**src/rtl/vec_mat_mac_seq_if.sv**
```systemverilog
// rtl/vec_mat_mac_seq_if.sv - operand/result bundle for the vector-matrix MAC engine
interface vec_mat_mac_seq_if #(
  parameter int N  = 8,
  parameter int L  = 8,
  parameter int K  = 8,
  parameter int OW = 2*N+3
);
  logic             start;
  logic             sgn;
  logic             acc;
  logic [L*N-1:0]   a_vec;
  logic [L*K*N-1:0] b_mat;
  logic [K*OW-1:0]  y_vec;
  logic             busy;
  logic             done;

  modport master (
    output start, sgn, acc, a_vec, b_mat,
    input  y_vec, busy, done
  );

  modport slave (
    input  start, sgn, acc, a_vec, b_mat,
    output y_vec, busy, done
  );
endinterface

```
**src/rtl/vec_mat_mac_seq.sv**
```systemverilog
// rtl/vec_mat_mac_seq.sv - time-multiplexed y = a^T * B engine, K parallel lanes, one row per cycle
module vec_mat_mac_seq #(
  parameter int N  = 8,
  parameter int L  = 8,
  parameter int K  = 8,
  parameter int OW = 2*N+3
) (
  input logic               clk,
  input logic               rst,
  vec_mat_mac_seq_if.slave  bus
);

  localparam int IW = (L > 1) ? $clog2(L) : 1;
  // Operands are extended to at least OW bits so the low OW bits of the
  // product equal the true (signed or unsigned) product modulo 2^OW.
  localparam int EW = (OW > N) ? OW : N + 1;

  typedef enum logic [1:0] {IDLE, RUN, DONE} state_t;

  state_t                 state_q, state_d;
  logic [IW-1:0]          idx_q, idx_d;
  logic [L*N-1:0]         a_q, a_d;
  logic [L*K*N-1:0]       b_q, b_d;
  logic                   sgn_q, sgn_d;
  logic [K-1:0][OW-1:0]   acc_q, acc_d;
  logic [K-1:0][OW-1:0]   y_q, y_d;

  logic [N-1:0]           a_el;
  logic [N-1:0]           b_el;
  logic [EW-1:0]          a_w;
  logic [EW-1:0]          b_w;
  logic [EW-1:0]          prod;
  logic [K-1:0][OW-1:0]   sum;

  // Per-lane MAC datapath for the current row index of the snapshot
  always_comb begin
    sum  = '0;
    b_el = '0;
    b_w  = '0;
    prod = '0;
    a_el = a_q[int'(idx_q)*N +: N];
    a_w  = sgn_q ? {{(EW-N){a_el[N-1]}}, a_el} : {{(EW-N){1'b0}}, a_el};
    for (int j = 0; j < K; j++) begin
      b_el   = b_q[(int'(idx_q)*K + j)*N +: N];
      b_w    = sgn_q ? {{(EW-N){b_el[N-1]}}, b_el} : {{(EW-N){1'b0}}, b_el};
      prod   = a_w * b_w;
      sum[j] = acc_q[j] + prod[OW-1:0];
    end
  end

  // Next-state and register-update logic of the IDLE/RUN/DONE sequencer
  always_comb begin
    state_d = state_q;
    idx_d   = idx_q;
    a_d     = a_q;
    b_d     = b_q;
    sgn_d   = sgn_q;
    acc_d   = acc_q;
    y_d     = y_q;
    case (state_q)
      IDLE: begin
        if (bus.start) begin
          a_d     = bus.a_vec;
          b_d     = bus.b_mat;
          sgn_d   = bus.sgn;
          acc_d   = bus.acc ? y_q : '0;
          idx_d   = '0;
          state_d = RUN;
        end
      end
      RUN: begin
        acc_d = sum;
        if (idx_q == IW'(L-1)) begin
          y_d     = sum;
          idx_d   = '0;
          state_d = DONE;
        end else begin
          idx_d = idx_q + 1'b1;
        end
      end
      DONE: begin
        state_d = IDLE;
      end
      default: begin
        state_d = IDLE;
      end
    endcase
  end

  // State, snapshot, accumulator and result registers
  always_ff @(posedge clk or negedge rst) begin
    if (!rst) begin
      state_q <= IDLE;
      idx_q   <= '0;
      a_q     <= '0;
      b_q     <= '0;
      sgn_q   <= 1'b0;
      acc_q   <= '0;
      y_q     <= '0;
    end else begin
      state_q <= state_d;
      idx_q   <= idx_d;
      a_q     <= a_d;
      b_q     <= b_d;
      sgn_q   <= sgn_d;
      acc_q   <= acc_d;
      y_q     <= y_d;
    end
  end

  assign bus.y_vec = y_q;
  assign bus.busy  = (state_q != IDLE);
  assign bus.done  = (state_q == DONE);

endmodule
```
**src/flat_wrapper.sv**
```systemverilog
// flat-port wrapper written by rule: the top's interface ports become plain ports
module vec_mat_mac_seq_flat 
#(
  parameter int N  = 8,
  parameter int L  = 8,
  parameter int K  = 8,
  parameter int OW = 2*N+3
)
  (clk, rst, bus_start, bus_sgn, bus_acc, bus_a_vec, bus_b_mat, bus_y_vec, bus_busy, bus_done);
  vec_mat_mac_seq_if #(.N(N), .L(L), .K(K), .OW(OW)) bus_i ();
  input logic clk;
  input logic rst;
  input wire logic [$bits(bus_i.start)-1:0] bus_start;
  input wire logic [$bits(bus_i.sgn)-1:0] bus_sgn;
  input wire logic [$bits(bus_i.acc)-1:0] bus_acc;
  input wire logic [$bits(bus_i.a_vec)-1:0] bus_a_vec;
  input wire logic [$bits(bus_i.b_mat)-1:0] bus_b_mat;
  output wire logic [$bits(bus_i.y_vec)-1:0] bus_y_vec;
  output wire logic [$bits(bus_i.busy)-1:0] bus_busy;
  output wire logic [$bits(bus_i.done)-1:0] bus_done;
  assign bus_i.start = bus_start;
  assign bus_i.sgn = bus_sgn;
  assign bus_i.acc = bus_acc;
  assign bus_i.a_vec = bus_a_vec;
  assign bus_i.b_mat = bus_b_mat;
  assign bus_y_vec = bus_i.y_vec;
  assign bus_busy = bus_i.busy;
  assign bus_done = bus_i.done;
  vec_mat_mac_seq #(.N(N), .L(L), .K(K), .OW(OW)) u_core (.clk(clk), .rst(rst), .bus(bus_i));
endmodule
```
**config.mk**
```make
export PLATFORM = asap7
export DESIGN_NAME = vec_mat_mac_seq_flat
export DESIGN_NICKNAME = d
export VERILOG_FILES = /design/src/rtl/vec_mat_mac_seq_if.sv /design/src/rtl/vec_mat_mac_seq.sv /design/src/flat_wrapper.sv
export SDC_FILE = /design/constraint.sdc
export NUM_CORES = 2
export LEC_CHECK = 0
export BUFFER_PORTS_ARGS = -buffer_cell BUFx2_ASAP7_75t_R
export CORE_MARGIN = 1
export CORE_UTILIZATION = 50
export CORNER = BC
export CTS_CLUSTER_DIAMETER = 15
export CTS_CLUSTER_SIZE = 20
export DETAILED_ROUTE_END_ITERATION = 10
export PLACE_DENSITY = 0.7
export SYNTH_ARGS = -nofsm -noshare
export SYNTH_HDL_FRONTEND = slang
export SYNTH_SLANG_ARGS = --single-unit
```
**constraint.sdc**
```tcl
# times in ps, capacitances in fF
create_clock -name clk -period 2720 [get_ports clk]
set_input_delay 272 -clock clk [delete_from_list [all_inputs] [get_ports clk]]
set_output_delay 272 -clock clk [all_outputs]
set_load 5 [all_outputs]
```
**asap7_excerpts/config.mk**
```make
# Some lines of asap7/config.mk
# The design's config.mk overrides what is set with ?=.
export DONT_USE_CELLS          = *x1p*_ASAP7* *xp*_ASAP7*
export DONT_USE_CELLS          += SDF* ICG*
export MIN_ROUTING_LAYER       ?= M2
export MIN_CLK_ROUTING_LAYER   ?= M4
export MAX_ROUTING_LAYER       ?= M7
```
**asap7_excerpts/tech.lef**
```lef
# Some lines of asap7/lef/asap7_tech_1x_201209.lef
LAYER M1
  TYPE ROUTING ;
  DIRECTION VERTICAL ;
  PITCH 0.036 ;
  WIDTH 0.018 ;
END M1
LAYER M2
  TYPE ROUTING ;
  DIRECTION HORIZONTAL ;
  WIDTH 0.018 ;
  PITCH 0.045 0.036 ;
END M2
LAYER M3
  TYPE ROUTING ;
  DIRECTION VERTICAL ;
  PITCH 0.036 ;
  WIDTH 0.018 ;
END M3
LAYER M4
  TYPE ROUTING ;
  DIRECTION HORIZONTAL ;
  PITCH 0.048 ;
  WIDTH 0.024 ;
END M4
LAYER M5
  TYPE ROUTING ;
  DIRECTION VERTICAL ;
  PITCH 0.048 ;
  WIDTH 0.024 ;
END M5
LAYER M6
  TYPE ROUTING ;
  DIRECTION HORIZONTAL ;
  PITCH 0.064 ;
  WIDTH 0.032 ;
END M6
LAYER M7
  TYPE ROUTING ;
  DIRECTION VERTICAL ;
  PITCH 0.064 ;
  WIDTH 0.032 ;
  TYPE ROUTING ;
  DIRECTION VERTICAL ;
END M7
# Some lines of asap7/lef/asap7sc7p5t_28_R_1x_220121a.lef
SITE asap7sc7p5t
  CLASS CORE ;
  SIZE 0.054 BY 0.270 ;
END asap7sc7p5t
```
**asap7_excerpts/setRC.tcl**
```tcl
# Some lines of asap7/setRC.tcl
# Resistance in kohm and capacitance in fF, per um of wire. Final timing uses extracted values instead.
set_layer_rc -layer M2 -resistance 4.62311E-02 -capacitance 1.84542E-01
set_layer_rc -layer M3 -resistance 3.63251E-02 -capacitance 1.53955E-01
set_layer_rc -layer M4 -resistance 2.03083E-02 -capacitance 1.89434E-01
set_layer_rc -layer M5 -resistance 1.93005E-02 -capacitance 1.71593E-01
set_layer_rc -layer M6 -resistance 1.18619E-02 -capacitance 1.76146E-01
set_layer_rc -layer M7 -resistance 1.25311E-02 -capacitance 1.47030E-01
set_wire_rc -signal -resistance 3.23151E-02 -capacitance 1.73323E-01
set_wire_rc -clock -resistance 5.13971E-02 -capacitance 1.44549E-01
```
**asap7_excerpts/cells.lib**
```liberty
/* An excerpt, not the whole library; the values are those that the flow read. It holds, for a
   selection of cell families, the type with the most instances after synthesis. It also covers part
   of the worst setup path after layout. Some of that path's arcs have their delay table, in full.
   Of an arc's conditions, only those that set its delay on the path are kept. Further tables are
   examples, with their first few index points only. All files have the units and conditions of the
   first. Everything else is left out. */
/* asap7/lib/NLDM/asap7sc7p5t_AO_RVT_FF_nldm_211120.lib.gz */
library (asap7sc7p5t_AO_RVT_FF_nldm_211120) {
  delay_model : table_lookup;
  capacitive_load_unit (1,ff);
  leakage_power_unit : "1pW";
  time_unit : "1ps";
  voltage_unit : "1V";
  nom_temperature : 0;
  nom_voltage : 0.77;
  operating_conditions (PVT_0P77V_0C) {
    process : 1;
    temperature : 0;
    voltage : 0.77;
  }
  cell (AO21x1_ASAP7_75t_R) {
    area : 0.08748;
    leakage_power () {
      value : 82.0151;
    }
    pin (Y) {
      direction : output;
      function : "(A1 * A2) + (B)";
    }
    pin (A1) {
      direction : input;
      capacitance : 0.620008;
    }
    pin (A2) {
      direction : input;
      capacitance : 0.634173;
    }
    pin (B) {
      direction : input;
      capacitance : 0.634463;
    }
  }
}
/* asap7/lib/NLDM/asap7sc7p5t_INVBUF_RVT_FF_nldm_220122.lib.gz */
library (asap7sc7p5t_INVBUF_RVT_FF_nldm_211120) {
  cell (INVx1_ASAP7_75t_R) {
    area : 0.04374;
    leakage_power () {
      value : 32.6162;
    }
    pin (Y) {
      direction : output;
      function : "!A";
    }
    pin (A) {
      direction : input;
      capacitance : 0.683716;
    }
  }
}
/* asap7/lib/NLDM/asap7sc7p5t_SIMPLE_RVT_FF_nldm_211120.lib.gz */
library (asap7sc7p5t_SIMPLE_RVT_FF_nldm_250407) {
  lu_table_template (delay_template_7x7) {
    variable_1 : input_net_transition;
    variable_2 : total_output_net_capacitance;
  }
  cell (AND2x2_ASAP7_75t_R) {
    area : 0.08748;
    cell_leakage_power : 91.3895;
    leakage_power () {
      value : 91.3895;
    }
    pin (Y) {
      direction : output;
      function : "(A * B)";
    }
    pin (A) {
      direction : input;
      capacitance : 0.565527;
    }
    pin (B) {
      direction : input;
      capacitance : 0.577011;
    }
  }
  cell (FAx1_ASAP7_75t_R) {
    area : 0.20412;
    pin (CON) {
      direction : output;
      function : "(!A * !B) + (!A * !CI) + (!B * !CI)";
      timing () {
        related_pin : "B";
        timing_sense : negative_unate;
        timing_type : combinational;
        when : "(!A * CI)";
        cell_rise (delay_template_7x7) {
          index_1 ("5, 10, 20, 40, 80, 160, 320");
          index_2 ("0.72, 1.44, 2.88, 5.76, 11.52, 23.04, 46.08");
          values ( \
            "14.9759, 18.8182, 26.2972, 41.0202, 70.279, 128.663, 245.347", \
            "16.3148, 20.2073, 27.7432, 42.5337, 71.8352, 130.242, 246.927", \
            "19.2649, 23.1567, 30.7468, 45.6211, 74.9843, 133.427, 250.156", \
            "24.4961, 29.095, 36.9912, 51.918, 81.3386, 139.82, 256.619", \
            "31.6941, 37.6216, 47.7828, 64.6741, 94.174, 152.795, 269.568", \
            "41.9526, 49.5705, 62.6041, 84.5851, 119.745, 178.89, 295.66", \
            "57.4258, 66.7997, 83.5005, 111.883, 157.553, 229.452, 348.176" \
          );
        }
      }
    }
    pin (SN) {
      direction : output;
      function : "(A * B * !CI) + (A * !B * CI) + (!A * B * CI) + (!A * !B * !CI)";
    }
    pin (A) {
      direction : input;
      capacitance : 2.04328;
    }
    pin (B) {
      direction : input;
      capacitance : 2.24198;
    }
    pin (CI) {
      direction : input;
      capacitance : 1.65129;
    }
  }
  cell (OR3x1_ASAP7_75t_R) {
    area : 0.08748;
    pin (Y) {
      direction : output;
      function : "(A) + (B) + (C)";
      timing () {
        related_pin : "C";
        timing_sense : positive_unate;
        timing_type : combinational;
        cell_fall (delay_template_7x7) {
          index_1 ("5, 10, 20, 40, 80, 160, 320");
          index_2 ("0.72, 1.44, 2.88, 5.76, 11.52, 23.04, 46.08");
          values ( \
            "19.7481, 22.3152, 26.5745, 33.9556, 47.627, 74.3527, 127.546", \
            "20.6325, 23.1986, 27.4568, 34.8433, 48.5186, 75.2448, 128.466", \
            "22.3352, 24.8895, 29.1497, 36.5426, 50.231, 76.9363, 130.167", \
            "24.8863, 27.5249, 31.9081, 39.4055, 53.1461, 79.8719, 133.097", \
            "28.8688, 31.6153, 36.1276, 43.787, 57.6517, 84.5071, 137.781", \
            "35.5537, 38.5003, 43.2339, 51.0964, 65.1403, 92.0723, 145.468", \
            "46.9844, 50.262, 55.4162, 63.687, 78.1133, 105.19, 158.615" \
          );
        }
      }
    }
    pin (A) {
      direction : input;
      capacitance : 0.653695;
    }
    pin (B) {
      direction : input;
      capacitance : 0.613187;
    }
    pin (C) {
      direction : input;
      capacitance : 0.646268;
    }
  }
}
/* asap7/lib/NLDM/asap7sc7p5t_SEQ_RVT_FF_nldm_220123.lib */
library (asap7sc7p5t_SEQ_RVT_FF_nldm_220123) {
  power_lut_template (passive_power_template_7x1) {
    variable_1 : input_transition_time;
  }
  cell (DFFASRHQNx1_ASAP7_75t_R) {
    area : 0.37908;
    leakage_power () {
      value : 190.671;
    }
    pin (QN) {
      direction : output;
      function : "IQN";
    }
    pin (CLK) {
      direction : input;
      capacitance : 0.503152;
      internal_power () {
        when : "(!D * !RESETN * !SETN * !QN)";
        rise_power (passive_power_template_7x1) {
          index_1 ("5, 10, 20");
          values ( \
            "0.3345, 0.32966, 0.324972" \
          );
        }
      }
    }
    pin (D) {
      direction : input;
      capacitance : 0.623429;
    }
    pin (RESETN) {
      direction : input;
      capacitance : 0.802909;
    }
    pin (SETN) {
      direction : input;
      capacitance : 1.16446;
    }
    ff (IQN,IQNN) {
      clear : "!SETN";
      clocked_on : "CLK";
      next_state : "!D";
      preset : "!RESETN";
    }
  }
}
```
The excerpt's cells in the synthesized netlist --
Cells by type:
- INVx1 | count 1293, area of all instances 56.556 um2
- DFFASRHQNx1 | count 886, area of all instances 335.865 um2
- AND2x2 | count 773, area of all instances 67.622 um2
- AO21x1 | count 761, area of all instances 66.572 um2
- FAx1 | count 616, area of all instances 125.738 um2
- OR3x1 | count 154, area of all instances 13.472 um2
- types not in the excerpt (47) | count 4220, area of all instances 482.073 um2
- all cells | count 8703, area of all instances 1147.898 um2

Slew, load and delay along the final worst setup path --
Loads are pin plus wire capacitance. Wire resistance can move a delay away from a plain table lookup.
Launch: path kind flip-flop to flip-flop, clock arrival at the launching flip-flop 76.8 ps
Arc by arc:
- DFFASRHQNx1 | pins CLK -> QN, transitions rise -> rise, wire delay to the input 0.0 ps, slew at the input 12.9 ps, fanout 1, load 1.37 fF, arc delay 42.4 ps
- BUFx6f | pins A -> Y, transitions rise -> rise, wire delay to the input 0.1 ps, slew at the input 17.8 ps, fanout 109, load 98.13 fF, arc delay 32.9 ps
- INVx3 | pins A -> Y, transitions rise -> fall, wire delay to the input 49.8 ps, slew at the input 183.1 ps, fanout 46, load 45.35 fF, arc delay 79.1 ps
- OA211x2 | pins B -> Y, transitions fall -> fall, wire delay to the input 12.5 ps, slew at the input 133.0 ps, fanout 1, load 1.28 fF, arc delay 59.3 ps
- OR3x1 | pins C -> Y, transitions fall -> fall, wire delay to the input 0.3 ps, slew at the input 14.8 ps, fanout 2, load 3.62 fF, arc delay 29.6 ps
- AND2x2 | pins B -> Y, transitions fall -> fall, wire delay to the input 1.2 ps, slew at the input 25.8 ps, fanout 19, load 30.08 fF, arc delay 41.9 ps
- BUFx3 | pins A -> Y, transitions fall -> fall, wire delay to the input 11.7 ps, slew at the input 95.7 ps, fanout 44, load 54.04 fF, arc delay 56.5 ps
- NAND2x1 | pins B -> Y, transitions fall -> rise, wire delay to the input 31.6 ps, slew at the input 140.3 ps, fanout 1, load 1.72 fF, arc delay 31.7 ps
- FAx1 | pins CI -> SN, transitions rise -> fall, wire delay to the input 0.1 ps, slew at the input 36.0 ps, fanout 1, load 5.16 fF, arc delay 86.1 ps
- FAx1 | pins B -> CON, transitions fall -> rise, wire delay to the input 2.7 ps, slew at the input 107.3 ps, fanout 1, load 0.98 fF, arc delay 37.5 ps
- FAx1 | pins CON -> SN, transitions rise -> fall, wire delay to the input 0.0 ps, slew at the input 46.3 ps, fanout 1, load 0.94 fF, arc delay 15.6 ps
- INVx1 | pins A -> Y, transitions fall -> rise, wire delay to the input 0.1 ps, slew at the input 31.6 ps, fanout 1, load 2.43 fF, arc delay 17.4 ps
- (+9 left out)
- MAJx2 | pins C -> Y, transitions fall -> fall, wire delay to the input 0.2 ps, slew at the input 10.1 ps, fanout 2, load 2.32 fF, arc delay 22.4 ps
- MAJx2 | pins C -> Y, transitions fall -> fall, wire delay to the input 0.1 ps, slew at the input 12.4 ps, fanout 2, load 5.01 fF, arc delay 26.2 ps
- OA211x2 | pins C -> Y, transitions fall -> fall, wire delay to the input 2.1 ps, slew at the input 20.9 ps, fanout 1, load 0.82 fF, arc delay 31.0 ps
- OA33x2 | pins B3 -> Y, transitions fall -> fall, wire delay to the input 0.1 ps, slew at the input 12.0 ps, fanout 2, load 2.39 fF, arc delay 28.8 ps
- OA21x2 | pins B -> Y, transitions fall -> fall, wire delay to the input 0.3 ps, slew at the input 16.1 ps, fanout 1, load 1.26 fF, arc delay 15.7 ps
- MAJx2 | pins C -> Y, transitions fall -> fall, wire delay to the input 0.1 ps, slew at the input 10.8 ps, fanout 1, load 1.14 fF, arc delay 20.5 ps
- MAJx2 | pins C -> Y, transitions fall -> fall, wire delay to the input 0.1 ps, slew at the input 9.5 ps, fanout 2, load 2.28 fF, arc delay 22.1 ps
- MAJx2 | pins C -> Y, transitions fall -> fall, wire delay to the input 0.1 ps, slew at the input 12.5 ps, fanout 1, load 1.16 fF, arc delay 20.9 ps
- MAJx2 | pins C -> Y, transitions fall -> fall, wire delay to the input 0.1 ps, slew at the input 9.7 ps, fanout 1, load 1.79 fF, arc delay 21.3 ps
- XNOR2x1 | pins B -> Y, transitions fall -> rise, wire delay to the input 0.2 ps, slew at the input 10.6 ps, fanout 2, load 1.38 fF, arc delay 10.6 ps
- AO221x1 | pins B1 -> Y, transitions rise -> rise, wire delay to the input 0.1 ps, slew at the input 15.6 ps, fanout 1, load 0.72 fF, arc delay 19.8 ps
- OA21x2 | pins B -> Y, transitions rise -> rise, wire delay to the input 0.1 ps, slew at the input 11.7 ps, fanout 1, load 0.68 fF, arc delay 16.1 ps
At the end point: arrival time 1272.0 ps, required time 2779.8 ps, slack 1507.8 ps

==> impl_metrics.csv <==
group,metric,value,unit
status,status,"finished with violations",
status,violations,"slew limit",
grt,grt_pass1_wl,47060,um
timing,hold_ws,37.98,ps
finish,area_growth,8.632,%
critical_path,critPathLaunchType,"flop",
timing,tightest_slew,395.8,ps
cts,cts_made_buffers,52,
finish,finalNonFillerCells,10380,
critical_path,crit_slowest_cell,"FAx1",
critical_path,crit_fanout,109,
grt,grt_max_degree,140,
cts,cts_hold_buffers,0,
placed_design,gp_congestion,0.6325,
cts,clk_path_buf_depth,3,
critical_path,critPathKind,"flop to flop",
logic_synthesis,synthesis.area,1148,um^2
critical_path,cp-startpoint,"u_core.idx_q[1]",
cts,cts_resized,0,
critical_path,reg2reg_depth,31,
timing,fin_crit,1212,ps
finish,final_common_cell,"INVx1",
logic_synthesis,synthArstFlopShare,100.0,%
logic_synthesis,ys_ff_latch,886,
route,drt-wirelength-per-cell,3.159,um
route,vias,82791,
logic_synthesis,synth_top_flop_cell,"DFFASRHQNx1",
finish,most-common-layout-cells,"INVx1, DFFASRHQNx1, TIEHIx1",
floorplanning,core_area,2286,um^2
critical_path,r2r-end,"u_core.acc_q[94]",
grt,track_usage,15.50,%
timing,grt_setup_unrepaired,"no",
timing,finalSetupTns,0,ps
logic_synthesis,syn_avg_cell_area,0.1319,um^2
critical_path,required,2780,ps
logic_synthesis,synth.distinct_cells,53,
timing,slew_violations,125,
cts,cts_num_sinks,886,
critical_path,arrival,1272,ps
critical_path,cp-end-kind,"flop",
finish,drive_above_1_share,35.33,%
route,drc,0,
finish,n_fill_cell,11804,
timing,fin_crit_sh,44.57,%
route,finalWirelength,32790,um
timing,setup_viol,0,
logic_synthesis,synth_seq_area_share,29.26,%
floorplanning,io_pins,735,
floorplanning,dieHeight,49.91,um
route,ant_nets,0,
timing,max-slew-margin-rel,-23.70,%
grt,grt_pass1_vias,74396,
logic_synthesis,synth_cells,8703,
cts,postCtsSetupRepairBufs,0,
route,drt-initial-drc-count,2429,
critical_path,r2r_slack,1508,ps
placed_design,portBuffers,734,
grt,grt-busiest-layer,"M2",
cts,h-tree-depth,2,
cts,path_clk_slew,13,ps
floorplanning,die_width,49.91,um
grt,grtUsagem2,35.18,%
critical_path,r2r-start,"u_core.idx_q[1]",
finish,design_area,1247,um^2
route,avgViaCountPerCell,7.976,
flow_run,maxCapViolCount,0,
cts,cts_tree,"done",
timing,final_hold_viol_count,0,
finish,insertedDiodeCount,0,
grt,overflow,0,
critical_path,max_stage_delay,86,ps
floorplanning,initial_core_util,50.20,%
worst_hold_path,hold_class,"flop to flop",
placed_design,post_dp_cell_area,1220,um^2
floorplanning,rows,177,
timing,max_freq,0.8250,GHz
grt,use_m3,30.04,%
route,first_pass_iters,5,
finish,nets,11124,
critical_path,endpoint,"u_core.acc_q[94]",
placed_design,dp.cells,10313,
placed_design,dpl.hpwl,25120,um
cts,clock_tree.root_cell,"BUFx16f",
timing,skew,19.26,ps
logic_synthesis,yosys_warnings,1,
critical_path,crit_path_frequent_cell,"MAJx2",
grt,grtUsagem4,7.859,%
floorplanning,die_area,2491,um^2
cts,worstSkewPairLatency,89,ps
## worst min-delay path by stage
| stage | start | endpoint | slack (ps) | cells after the start |
|---|---|---|---|---|
| 6_report | u_core.bus.y_vec[7] | u_core.acc_q[7] | 38 | 1 |
| 3_5_place_dp | u_core.acc_q[47] | u_core.acc_q[47] | 38 | 1 |
| 5_1_grt | u_core.bus.y_vec[7] | u_core.acc_q[7] | 39 | 1 |
| 4_1_cts | u_core.bus.y_vec[7] | u_core.acc_q[7] | 38 | 1 |
| 2_1_floorplan | u_core.bus.y_vec[7] | u_core.acc_q[7] | 37 | 1 |
| 3_3_place_gp | u_core.bus.y_vec[7] | u_core.acc_q[7] | 38 | 1 |
## sequential cells by signal, indices dropped and copies added, names as in the netlist
name,count
u_core.sgn_q,1
u_core.b_q,512
u_core.a_q,64
u_core.state_q,2
u_core.idx_q,3
u_core.acc_q,152
u_core.bus.y_vec,152
## cell usage after synthesis (13+ instances only)
cell type | instances | area, um^2
AND2x2 | 773 | 67.62
MAJx2 | 280 | 36.74
AO22x1 | 13 | 1.706
AO221x1 | 27 | 3.937
OAI22x1 | 57 | 8.311
AND3x1 | 124 | 10.85
XNOR2x1 | 20 | 3.499
OA21x2 | 187 | 19.09
NOR2x1 | 713 | 62.37
INVx1 | 1293 | 56.56
OAI21x1 | 90 | 10.50
OA222x2 | 37 | 6.474
OA211x2 | 309 | 36.04
FAx1 | 616 | 125.7
AO211x2 | 22 | 5.132
AND4x1 | 27 | 2.756
AO21x1 | 761 | 66.57
AOI21x1 | 104 | 12.13
XNOR2x2 | 663 | 106.3
AO32x1 | 36 | 4.199
BUFx2 | 456 | 33.24
NAND2x1 | 551 | 48.20
NOR3x1 | 16 | 2.566
OR2x2 | 88 | 7.698
OR3x1 | 154 | 13.47
BUFx3 | 32 | 2.799
DFFASRHQNx1 | 886 | 335.9
OA22x2 | 19 | 2.770
BUFx6f | 16 | 2.333
AOI22x1 | 14 | 2.041
XOR2x2 | 227 | 36.41
AOI211x1 | 16 | 2.799
## worst max-delay path, delay by kind of cell (launching register included)
| family | cells | cell delay (ps) |
|---|---|---|
| and+or+nand+nor | 5 | 152 |
| xor gates and xnor gates | 2 | 46 |
| adders and majority gates | 12 | 448 |
| DFF | 1 | 42 |
| buffers and inverters | 5 | 202 |
| AOI/OAI and AO/OA | 7 | 189 |
## per-layer routing
layer	up-vias	wire length [um]
M1	27725	-
M2	47261	10240
M3	7117	15250
M4	663	6081
M5	21	1197
M6	4	26
M7	-	4
## through the flow
| stage | util (%) | setup slack (ps) |
|---|---|---|
| after floorplan | - | 1718 |
| after global placement | 53.36 | 1588 |
| after detailed placement | 53.36 | 1576 |
| after CTS | 54.50 | 1574 |
| after global routing | 54.54 | 1500 |
| final | 54.54 | 1508 |
## area by class of cell
| type | count | area (um^2) | share of cell area, % |
|---|---|---|---|
| clock buffer | 57 | 23.31 | 1.870 |
| clock inverter | 7 | 2.552 | 0.2046 |
| inverter | 1302 | 57.18 | 4.586 |
| multi-input combinational | 5998 | 715.0 | 57.34 |
| sequential | 886 | 335.9 | 26.93 |
| tap | 443 | 12.92 | 1.036 |
| tie | 886 | 38.75 | 3.108 |
| timing repair buffer | 801 | 61.40 | 4.924 |
## logic make-up after synthesis
logic type | count (synthesis) | share of synthesized area (%)
flops | 886 | 29.26
buf+inv | 1818 | 8.493
simple gates | 2480 | 19.16
other cells | 1 | 0.003810
fa+ha+maj | 896 | 14.15
xor+xnor | 911 | 12.75
compound gates | 1711 | 16.18
Power is left out: the tool's default activity adds up to more than one toggle a clock period on the data nets, which glitch-free logic cannot reach.
